==> src/rtl/karatsuba_operand_stager.sv <==
`timescale 1ns/1ps
// karatsuba_operand_stager: word-serial operand packer and product streamer for the Karatsuba core
// Optional WAIT-state watchdog enabled by defining KARATSUBA_STAGER_WDOG_EN.
module karatsuba_operand_stager #(
    parameter int WordWidth     = 32,
    parameter int InputALength  = 131,
    parameter int InputBLength  = 127,
    parameter int ProductLength = 264,
    parameter int WdogCycles    = 1024
) (
    input  logic                     clk_i,
    input  logic                     rst_ni,
    input  logic                     in_valid_i,
    output logic                     in_ready_o,
    input  logic [WordWidth-1:0]     in_data_i,
    output logic                     out_valid_o,
    input  logic                     out_ready_i,
    output logic [WordWidth-1:0]     out_data_o,
    output logic                     out_last_o,
    output logic [InputALength-1:0]  acc_a_o,
    output logic [InputBLength-1:0]  acc_b_o,
    output logic                     acc_start_o,
    input  logic                     acc_done_i,
    input  logic [ProductLength-1:0] acc_product_i,
    output logic                     busy_o,
    output logic                     error_o
);
    localparam int NA   = (InputALength + WordWidth - 1) / WordWidth;
    localparam int NB   = (InputBLength + WordWidth - 1) / WordWidth;
    localparam int NP   = (ProductLength + WordWidth - 1) / WordWidth;
    localparam int ExtA = NA * WordWidth;
    localparam int ExtB = NB * WordWidth;
    localparam int ExtP = NP * WordWidth;
    localparam int CntW = $clog2(NA + NB + NP);
    typedef enum logic [2:0] {LOAD_A, LOAD_B, FIRE, WAIT, UNLOAD} stateT;
    stateT state;
    logic [CntW-1:0] cnt;
    logic [InputALength-1:0] accA, aMask, aIns;
    logic [InputBLength-1:0] accB, bMask, bIns;
    logic [ProductLength-1:0] product;
    logic [WordWidth-1:0] outData, nextWord;
    logic [31:0] inShift, outShift;
    logic inReady, outValid, outLast, accStart, lastA, lastB, lastP;
`ifdef KARATSUBA_STAGER_WDOG_EN
    localparam int WdW = $clog2(WdogCycles + 1);
    logic [WdW-1:0] wdog;
    logic errQ;
    assign error_o = errQ;
`else
    assign error_o = 1'b0;
`endif
    // Word k occupies bits [k*W +: W]; the casts drop bits beyond the operand/product width.
    assign inShift  = 32'(cnt) * 32'(WordWidth);
    assign outShift = 32'(cnt + 1'b1) * 32'(WordWidth);
    assign aMask    = InputALength'(ExtA'({WordWidth{1'b1}}) << inShift);
    assign aIns     = InputALength'(ExtA'(in_data_i) << inShift);
    assign bMask    = InputBLength'(ExtB'({WordWidth{1'b1}}) << inShift);
    assign bIns     = InputBLength'(ExtB'(in_data_i) << inShift);
    assign nextWord = WordWidth'(ExtP'(product) >> outShift);
    assign lastA    = cnt == CntW'(NA - 1);
    assign lastB    = cnt == CntW'(NB - 1);
    assign lastP    = cnt == CntW'(NP - 1);
    assign in_ready_o  = inReady;
    assign out_valid_o = outValid;
    assign out_data_o  = outData;
    assign out_last_o  = outLast;
    assign acc_a_o     = accA;
    assign acc_b_o     = accB;
    assign acc_start_o = accStart;
    assign busy_o      = !(state == LOAD_A && cnt == '0);
    always_ff @(posedge clk_i or negedge rst_ni) begin
        if (!rst_ni) begin
            state    <= LOAD_A;
            cnt      <= '0;
            accA     <= '0;
            accB     <= '0;
            product  <= '0;
            outData  <= '0;
            inReady  <= 1'b1;
            outValid <= 1'b0;
            outLast  <= 1'b0;
            accStart <= 1'b0;
`ifdef KARATSUBA_STAGER_WDOG_EN
            wdog     <= '0;
            errQ     <= 1'b0;
`endif
        end else begin
            case (state)
                LOAD_A: if (in_valid_i) begin
                    accA  <= (accA & ~aMask) | aIns;
                    cnt   <= lastA ? '0 : cnt + 1'b1;
                    state <= lastA ? LOAD_B : LOAD_A;
                end
                LOAD_B: if (in_valid_i) begin
                    accB     <= (accB & ~bMask) | bIns;
                    cnt      <= lastB ? '0 : cnt + 1'b1;
                    state    <= lastB ? FIRE : LOAD_B;
                    inReady  <= !lastB;
                    accStart <= lastB;
                end
                FIRE: begin
                    accStart <= 1'b0;
                    state    <= WAIT;
`ifdef KARATSUBA_STAGER_WDOG_EN
                    wdog     <= '0;
`endif
                end
                WAIT: if (acc_done_i) begin
                    product  <= acc_product_i;
                    outData  <= WordWidth'(ExtP'(acc_product_i));
                    outValid <= 1'b1;
                    outLast  <= NP == 1;
                    state    <= UNLOAD;
                end
`ifdef KARATSUBA_STAGER_WDOG_EN
                else if (wdog == WdW'(WdogCycles - 1)) begin
                    errQ     <= 1'b1;
                    product  <= '0;
                    outData  <= '0;
                    outValid <= 1'b1;
                    outLast  <= NP == 1;
                    state    <= UNLOAD;
                end else wdog <= wdog + 1'b1;
`endif
                UNLOAD: if (out_ready_i) begin
                    cnt      <= lastP ? '0 : cnt + 1'b1;
                    outData  <= lastP ? '0 : nextWord;
                    outLast  <= !lastP && (cnt + 1'b1 == CntW'(NP - 1));
                    outValid <= !lastP;
                    inReady  <= lastP;
                    state    <= lastP ? LOAD_A : UNLOAD;
                end
                default: begin
                    state    <= LOAD_A;
                    cnt      <= '0;
                    outData  <= '0;
                    inReady  <= 1'b1;
                    outValid <= 1'b0;
                    outLast  <= 1'b0;
                    accStart <= 1'b0;
                end
            endcase
        end
    end
endmodule

==> config.mk <==
export PLATFORM = asap7
export DESIGN_NAME = karatsuba_operand_stager
export DESIGN_NICKNAME = d
export VERILOG_FILES = /design/src/rtl/karatsuba_operand_stager.sv
export SDC_FILE = /design/constraint.sdc
export NUM_CORES = 1
export LEC_CHECK = 0
export ABC_AREA = 1
export ABC_CLOCK_PERIOD_IN_PS = 1027
export BUFFER_PORTS_ARGS = -buffer_cell BUFx2_ASAP7_75t_R
export CORE_ASPECT_RATIO = 2
export CORE_UTILIZATION = 40
export CORNER = WC
export CTS_CLUSTER_DIAMETER = 5
export CTS_CLUSTER_SIZE = 40
export DETAILED_ROUTE_END_ITERATION = 16
export PLACE_DENSITY = 0.69
export SETUP_SLACK_MARGIN = 30.0
export SLEW_MARGIN = 20
export SYNTH_ARGS = -nofsm -noshare
export SYNTH_HDL_FRONTEND = slang
export SYNTH_SLANG_ARGS = --single-unit
export TNS_END_PERCENT = 20
==> constraint.sdc <==
# times in ps, capacitances in fF
create_clock -name clk_i -period 1027 [get_ports clk_i]
set_input_delay 205.4 -clock clk_i [delete_from_list [all_inputs] [get_ports clk_i]]
set_output_delay 205.4 -clock clk_i [all_outputs]
set_load 5 [all_outputs]
==> flow_metrics.tcl, run 1 <==
set metrics [dict create \
    slew_viol_final 0 \
    synth_area_leaders "DFFASRHQNx1 52%, NOR2x1 8.9%, NAND2x1 6.1%" \
    crit_chain "INVx4 > NOR2x1 > AND2x2 > NAND2x2 > BUFx2" \
    num_vias 27300 \
    portBuffers 595 \
    skew_ps 14.1 \
    nets 4072 \
    multiInputGateArea_um2 158 \
    cts_tree "done" \
    r2r-end "acc_a_o[3]$_DFFE_PN0P_" \
    core_um2 972 \
    worstPathMaxFanout 27 \
    pwr_density_cell_nw_per_um2 5880 \
    cp_slowest_cell "DFFASRHQNx1" \
    synth_cell_types 32 \
    p_leak_nw 4770 \
    path_delay_family "flip-flops" \
    worst_path_largest_cell_delay_ps 162 \
    pin_count 597 \
    r2r-start "cnt[1]$_DFFE_PN0P_" \
    synth_top_cell_by_area "DFFASRHQNx1" \
    max_slew_margin_pct 20.2 \
    globalRouteOverflowTotal 0 \
    min_period_ps 788 \
    hold_path_class "flop to flop" \
    syn_area_um2 391 \
    antenna_cells 0 \
    maxCapViolCount 0 \
    synth_compound_area_share_pct 19.5 \
    setup_viol_count_final 0 \
    vias_per_cell 6.60 \
    drive_above_1_share_pct 28.3 \
    start_util_pct 40.3 \
    synth_area_per_cell_um2 0.145 \
    final_cells 4132 \
    synth_comb_area_leader "simple AND/OR/NAND/NOR gates" \
    ys.flop_type "DFFASRHQNx1" \
    synthXorXnorAreaFrac_pct 0 \
    clock_latency_ps 122 \
    highest_layer "M5" \
    rsz0062_at_grt "no" \
    reg2reg_depth 8 \
    grt_pass1_wl_um 14900 \
    ctsHoldBuffers 0 \
    critPathBufInv 2 \
    ys_top_cells_by_count "534 x DFFASRHQNx1, 396 x NOR2x1, 373 x INVx1, 272 x NAND2x1, 214 x AO21x1" \
    yosysMostFrequentCell "DFFASRHQNx1" \
    grt_use_total_pct 10.7 \
    cts_htree_levels 2 \
    arrival_ps 583 \
    setup.worst_path.end "busy_o" \
    yosysWarnings 1 \
    synth-adder-area-share_pct 0 \
    clock.fmax_mhz 1270 \
    rows 163 \
    seq_area_frac_synth_pct 51.7 \
    regArea_um2 202 \
    syn_inst 2707 \
    tns_ps 0 \
    wl_m3_um 4910 \
    final_antenna_net_count 0 \
    clk_pin_slew_worst_paths_ps 22 \
    nFillCells 5016 \
    status "finished clean" \
    drc 0 \
    irDropWorstVdd_mv 4.33 \
    drt_iter0_markers 512 \
    cts-resized-gates 0 \
    path_depth 5 \
    dieArea_um2 1120 \
    grt_pass1_vias 24200 \
    routedWlPerCell_um 2.43 \
    synth-simple-area-share_pct 20.9 \
    globalplace.congestion 0.558 \
    layout_worst_path_cycle_share_pct 76.7 \
    cts_sinks 534 \
    worstSetupEndpointType "output port" \
    dr.pass1.iters 4 \
    cts_buffers 44 \
    min_path_cells 1 \
    cts.path.max_buffers 3 \
    postCtsSetupBuffers 0 \
    die_w_um 24.1 \
    ys_async_sr_fraction_pct 100 \
    yosysTopAreaCellShare_pct 51.7 \
    wl_m2_um 3510 \
    cp-startpoint "cnt[1]$_DFFE_PN0P_" \
    wl_m4_um 1370 \
    dp.cells 4044 \
    grt_max_degree 90 \
    critical_path_class "flop to output port" \
    ys_ff_latch 534 \
    syn2layout_area_growth_pct 24.9 \
    start_kind "flop" \
    tightest_slew_ps 255 \
    critical_path_required_ps 822 \
    wirelength_um 10000 \
    clock-root-buffer "BUFx16f" \
    dp_hpwl_um 7670 \
    hold_viol_final 0 \
    die_h_um 46.2 \
    rrSetupSlack_ps 295 \
]
power breakdown:
part / internal (mW) / leakage, nW / switching, mW
Clock: 0.375 / 546 / 0.230
Sequential: 0.831 / 1350 / 0.147
Combinational: 0.528 / 2880 / 0.762
cell families after synthesis:
kind of cell           after synthesis
AND/OR/NAND/NOR                    889
AO/OA/AOI/OAI                      733
buffers and inverters              549
flip-flops                         534
other                                2
flip-flops by register name, summed over array words and instances, names as in the netlist:
| signal | flops |
|---|---|
| product | 232 |
| out_valid_o | 1 |
| in_ready_o | 1 |
| cnt | 5 |
| out_last_o | 1 |
| acc_b_o | 127 |
| state | 3 |
| acc_a_o | 131 |
| acc_start_o | 1 |
| out_data_o | 32 |
through the flow:
| step | setup slack [ps] | hold WS (ps) | power [mW] | util [%] | area [um^2] |
|---|---|---|---|---|---|
| detailed placement | 298 | 81.8 | 2.28 | 47.2 | 459 |
| global route | 209 | 84.6 | 2.98 | 50.3 | 489 |
| CTS | 217 | 83.1 | 2.89 | 50.1 | 487 |
| floorplan | 542 | 79.1 | 1.99 | - | 415 |
| finish | 239 | 82.9 | 2.88 | 50.3 | 489 |
| global placement | 307 | 82.0 | 2.27 | 47.2 | 458 |
worst min path at each step:
stage | from | to | slack (ps)
3_3_place_gp | acc_a_o[30]$_DFFE_PN0P_ | acc_a_o[30]$_DFFE_PN0P_ | 82
6_report | acc_a_o[11]$_DFFE_PN0P_ | acc_a_o[11]$_DFFE_PN0P_ | 83
3_5_place_dp | acc_a_o[4]$_DFFE_PN0P_ | acc_a_o[4]$_DFFE_PN0P_ | 82
2_1_floorplan | acc_a_o[10]$_DFFE_PN0P_ | acc_a_o[10]$_DFFE_PN0P_ | 79
4_1_cts | acc_a_o[13]$_DFFE_PN0P_ | acc_a_o[13]$_DFFE_PN0P_ | 83
5_1_grt | acc_a_o[3]$_DFFE_PN0P_ | acc_a_o[3]$_DFFE_PN0P_ | 85
final cells by class:
type                            instances  area share (%)
Inverter                              377            3.41
Timing Repair Buffer                  657            10.3
Multi-Input combinational cell       1622            32.4
Tap cell                              326            1.94
Tie cell                              535            4.78
Clock inverter                         32            1.68
Sequential cell                       534            41.4
Clock buffer                           49            4.11
layer usage:
metal	track usage (%)	vias up
M7	0	-
M5	2.05	0
M1	-	10100
M6	0	0
M4	4.14	218
M3	21.6	1875
M2	24.8	15100
cells in the final DEF, fill, tap and decap left out, types with 124 or more instances in the layout:
cell,Yosys,layout
BUFx2,123,627
DFFASRHQNx1,534,534
TIEHIx1,1,534
NOR2x1,396,396
INVx1,373,371
NAND2x1,272,272
AO21x1,214,214
OA21x2,211,211
OAI21x1,143,143
AOI21x1,124,124
Note: power is estimated with default switching activity, not from simulation.
==> run 2, diff against run 1 <==
- ABC_AREA: 1 -> 0
- ABC_CLOCK_PERIOD_IN_PS: 1027 -> 630
- PLACE_DENSITY: 0.69 -> 0.72
- clock period: 1027 -> 630 ps (I/O delays scaled with it)
==> run 2 against run 1 <==
  * Clock skew decreased by 0.63 ps
  * First-iteration DRC count increased by 54%
  * Worst setup slack got worse by 180 ps
  * Highest routed layer unchanged
==> flow_metrics.tcl, run 2 <==
set metrics [dict create \
    grt_busiest_layer "M2" \
    drc 0 \
    nets 3890 \
    maxCapViolCount 0 \
    arrival_ps 440 \
    syn_area_um2 367 \
    yosysTopAreaCellShare_pct 55.2 \
    ys_async_sr_fraction_pct 100 \
    wirelength_um 9530 \
    yosysWarnings 1 \
    grt_pass1_vias 23600 \
    hold_path_class "input pin to async pin" \
    vias_per_cell 6.75 \
    cts_tree "done" \
    syn2layout_area_growth_pct 26.5 \
    m2_usage_pct 26.4 \
    regArea_um2 202 \
    min_period_ps 566 \
    critical_path_required_ps 504 \
    max_slew_margin_pct 26.3 \
    use_m4_pct 3.86 \
    antenna_cells 0 \
    core_um2 912 \
    cts_buffers 43 \
    synth_area_leaders "DFFASRHQNx1 55%, AO21x1 11%, NOR2x1 11%" \
    clock-root-buffer "BUFx16f" \
    ctsHoldBuffers 0 \
    crit_chain "BUFx6f > AND3x1 > INVx1 > BUFx2" \
    cp-startpoint "cnt[2]$_DFFE_PN0P_" \
    pin_count 597 \
    globalplace.congestion 0.558 \
    layout_worst_path_cycle_share_pct 89.9 \
    clock.fmax_mhz 1770 \
    dieArea_um2 1050 \
    layout_commonest_cell "BUFx2" \
    grt_max_degree 78 \
    die_w_um 23.4 \
    hold_viol_final 0 \
    pwr_density_cell_nw_per_um2 10400 \
    synth_top_cell_by_area "DFFASRHQNx1" \
    p_leak_nw 4150 \
    final_cell_mix "638 x BUFx2, 534 x DFFASRHQNx1, 534 x TIEHIx1" \
    tns_ps 0 \
    routedWlPerCell_um 2.42 \
    slew_viol_final 0 \
    grt_use_total_pct 10.8 \
    synth_area_per_cell_um2 0.147 \
    skew_ps 13.4 \
    r2r-start "state[1]$_DFFE_PN0P_" \
    ys.flop_type "DFFASRHQNx1" \
    rows 158 \
    dr.pass1.iters 4 \
    critical_path_class "flop to output port" \
    worst_path_largest_cell_delay_ps 113 \
    worstSetupEndpointType "output port" \
    dp_hpwl_um 7080 \
    die_h_um 44.8 \
    clk_pin_slew_worst_paths_ps 23 \
    cp_slowest_cell "DFFASRHQNx1" \
    num_vias 26600 \
    reg2reg_depth 7 \
    ys_ff_latch 534 \
    globalRouteOverflowTotal 0 \
    cts_sinks 534 \
    clock_latency_ps 120 \
    nFillCells 4395 \
    synth_cell_types 35 \
    grt_pass1_wl_um 14300 \
    largest_reg_flops 232 \
    cts_htree_levels 2 \
    post-route-util_pct 50.9 \
    irDropWorstVdd_mv 6.85 \
    syn_inst 2496 \
    seq_area_frac_synth_pct 55.2 \
    drive_above_1_share_pct 25.6 \
    status "finished clean" \
    final_antenna_net_count 0 \
    tightest_slew_ps 236 \
    drt_iter0_markers 787 \
    grtUsagem3_pct 20.7 \
    ys_top_cells_by_count "534 x DFFASRHQNx1, 471 x AO21x1, 460 x NOR2x1, 372 x INVx1, 119 x NAND2x1" \
    setup_viol_count_final 0 \
    start_kind "flop" \
    worstPathMaxFanout 39 \
    regMostFlops "product" \
    cts.path.max_buffers 3 \
    portBuffers 595 \
    yosysMostFrequentCell "DFFASRHQNx1" \
    power.total_mw 4.82 \
    rsz0062_at_grt "no" \
    start_util_pct 40.2 \
    multiInputGateArea_um2 133 \
]
[run 2: kinds of logic (layout without fill, tap and decap cells)]
group | after synthesis | in the layout | share of synthesized area (%)
AND/OR/NAND/NOR | 700 | 700 | 16.9
AO/OA/AOI/OAI | 716 | 716 | 19.3
buffers and inverters | 544 | 1139 | 8.64
other | 2 | 535 | 0.0239
flip-flops | 534 | 534 | 55.2
[run 2: final cells by class]
type / count / share of cell area (%)
flip-flops and latches: 534 / 43.6
multi-input cells: 1416 / 28.6
repair buffers: 684 / 11.3
tie cells: 535 / 5.04
clock buffers: 50 / 4.26
inverters: 375 / 3.56
well taps: 316 / 1.99
clock inverters: 30 / 1.71
[run 2: per-stage QoR]
step,hold slack (ps),instance area (um^2),worst slack [ps],std cells
2_1_floorplan,79.2,390,143,3029
3_3_place_gp,83.4,436,97.7,3854
3_5_place_dp,85.8,436,88.7,3854
4_1_cts,16.7,464,34.3,3940
5_1_grt,15.9,464,48.7,3940
6_report,21.6,464,63.9,3940
[run 2: layer usage]
layer / wire [um] / vias up
M7: 0 / -
M6: 0 / 0
M5: 252 / 0
M4: 1460 / 212
M3: 4430 / 2199
M2: 3390 / 14500
M1: - / 9634
[run 2: timing repair]
action,CTS,global route
pin swaps,0,0
gates cloned,0,0
setup buffers,6,0
setup endpoints to repair,1,1
resized for setup,3,1
[run 2: worst paths after layout]
| path | slack, ps | end |
|---|---|---|
| max | 64 | busy_o |
| min | 22 | acc_a_o[38]$_DFFE_PN0P_ |
| max reg2reg | 76 | acc_b_o[28]$_DFFE_PN0P_ |
| min reg2reg | 87 | out_valid_o$_DFFE_PN0P_ |
| max in group asynchronous | 372 | acc_b_o[93]$_DFFE_PN0P_ |
| min in group clk_i | 34 | state[2]$_DFFE_PN0P_ |
[run 2: critical path: cells and delay by family (launching register included)]
kind                   cells  cell delay [ps]
buffers and inverters      3              145
DFF                        1              113
and+or+nand+nor            1               60
[run 2: where the power goes]
part | internal (mW) | total, mW | switching (mW) | leakage (nW)
logic | 0.958 | 2.15 | 1.19 | 2310
clock network | 0.599 | 0.971 | 0.372 | 536
registers | 1.39 | 1.69 | 0.301 | 1300
total | 2.95 | 4.82 | 1.86 | 4150
==> run 3, diff against run 2 <==
- ABC_CLOCK_PERIOD_IN_PS: 630 -> 700
- CORE_MARGIN: not set -> 2
- PLACE_DENSITY: 0.72 -> 0.7
- TNS_END_PERCENT: 20 -> not set
- clock period: 630 -> 700 ps (I/O delays scaled with it)
==> run 3 against run 2 <==
  * Sequential share of layout area is essentially flat
  * Routed wire length grew 8.4%
  * Design area shrank 0.11%
==> flow_metrics.tcl, run 3 (synthesis results as in run 2) <==
set metrics [dict create \
    status "finished clean" \
    path_delay_family "simple AND/OR/NAND/NOR gates" \
    dp_slack_ps 101 \
    worst_path_largest_cell_delay_ps 139 \
    grt_max_degree 76 \
    hold_viol_final 0 \
    crit_chain "AND2x4 > AND3x1 > AND3x1 > INVx1 > BUFx2" \
    clk_pin_slew_worst_paths_ps 23 \
    grt_pass1_vias 23600 \
    cts_tree "done" \
    vias_per_cell 6.89 \
    core_um2 910 \
    globalRouteOverflowTotal 0 \
    num_vias 27000 \
    cp_slowest_cell "DFFASRHQNx1" \
    routedWlPerCell_um 2.63 \
    cts_buffers 47 \
    regMostFlops "product" \
    start_kind "flop" \
    irDropWorstVdd_mv 6.14 \
    die_w_um 25.4 \
    dp_hpwl_um 7680 \
    pin_count 597 \
    setup_ws_ps 84.1 \
    worstSetupEndpointType "output port" \
    grt_use_total_pct 10.0 \
    dieArea_um2 1190 \
    arrival_ps 476 \
    min_period_ps 616 \
    nets 3869 \
    skew_ps 12.5 \
    m2_usage_pct 25.9 \
    fin_area_um2 463 \
    setup_viol_count_final 0 \
    rows 158 \
    tightest_slew_ps 246 \
    rsz0062_at_grt "no" \
    pwr_density_cell_nw_per_um2 9510 \
    cts_htree_levels 2 \
    drt_iter0_markers 881 \
    clock_latency_ps 121 \
    cts_sinks 534 \
    syn2layout_area_growth_pct 26.4 \
    wirelength_um 10300 \
    max_slew_margin_pct 23.1 \
    final_antenna_net_count 0 \
    start_util_pct 40.3 \
    clock.fmax_mhz 1620 \
    ctsHoldBuffers 0 \
    die_h_um 46.8 \
    crit_top_cell "AND3x1" \
    drc 0 \
    slew_viol_final 0 \
    critPathBufInv 2 \
    p_leak_nw 4120 \
    grtUsagem3_pct 16.2 \
    dr.pass1.iters 4 \
    final_cell_mix "621 x BUFx2, 534 x DFFASRHQNx1, 534 x TIEHIx1" \
    hold_path_class "input pin to async pin" \
    tns_ps 0 \
    grt_pass1_wl_um 15100 \
    post-route-util_pct 50.9 \
    critical_path_class "flop to output port" \
    place_area_um2 434 \
    portBuffers 595 \
    drive_above_1_share_pct 25.2 \
    layout_worst_path_cycle_share_pct 88.0 \
    largest_reg_flops 232 \
    critical_path_required_ps 560 \
    postCtsSetupBuffers 0 \
    antenna_cells 0 \
    grt_busiest_layer "M2" \
    globalplace.congestion 0.575 \
    clock-root-buffer "BUFx16f" \
    worstPathMaxFanout 11 \
    cts.path.max_buffers 3 \
    maxCapViolCount 0 \
    use_m4_pct 6.41 \
    cts-resized-gates 0 \
    layout_commonest_cell "BUFx2" \
]
==> run 3: per-stage QoR <==
stage / hold WS, ps / std cells / total power [mW]
3_3_place_gp: 82.6 / 3831 / 3.46
3_5_place_dp: 83.1 / 3835 / 3.49
6_report: 21.7 / 3923 / 4.41
2_1_floorplan: 79.2 / 3029 / 3.04
4_1_cts: 20.8 / 3923 / 4.42
5_1_grt: 15.4 / 3923 / 4.55
==> run 3: worst reg2reg max path, stage by stage, from the launching register on <==
cell         delay (ps)
DFFASRHQNx1         111
BUFx5               103
AND2x2              116
AND4x1               63
BUFx5                98
NOR2x1               69
AO21x1               40
==> run 3: final cells by class <==
cell class	count	area, um^2
clock inverters	37	8.65
multi-input cells	1416	133
tie cells	535	23.4
flip-flops and latches	534	202
fillers	4567	446
well taps	316	9.21
clock buffers	51	20.9
inverters	375	16.5
repair buffers	659	49.9
==> run 3: per-layer routing <==
layer,vias up,wire [um],part of all wire (%)
M1,9596,-,-
M2,14800,3860,37
M3,2399,4070,39
M4,227,2140,21
M5,2,265,2.6
M6,0,0,0
M7,-,0,0
==> run 3: final timing paths <==
check                                            start                       end  slack, ps  cells after the start
worst max register to register      cnt[0]$_DFFE_PN0P_   acc_b_o[85]$_DFFE_PN0P_         87                      6
worst min register to register  out_last_o$_DFFE_PN0P_    out_last_o$_DFFE_PN0P_         82                      1
worst min-delay path                            rst_ni  acc_a_o[115]$_DFFE_PN0P_         22                      1
min in group clk_i                         out_ready_i      state[2]$_DFFE_PN0P_         44                      2
max in group asynchronous                       rst_ni   product[45]$_DFFE_PN0P_        409                      2
worst max-delay path              state[1]$_DFFE_PN0P_                    busy_o         84                      5
==> run 3: report_power, final <==
part	total (mW)	switching (mW)	internal, mW
combinational	1.95	1.09	0.858
clock	0.928	0.353	0.575
sequential	1.53	0.277	1.25
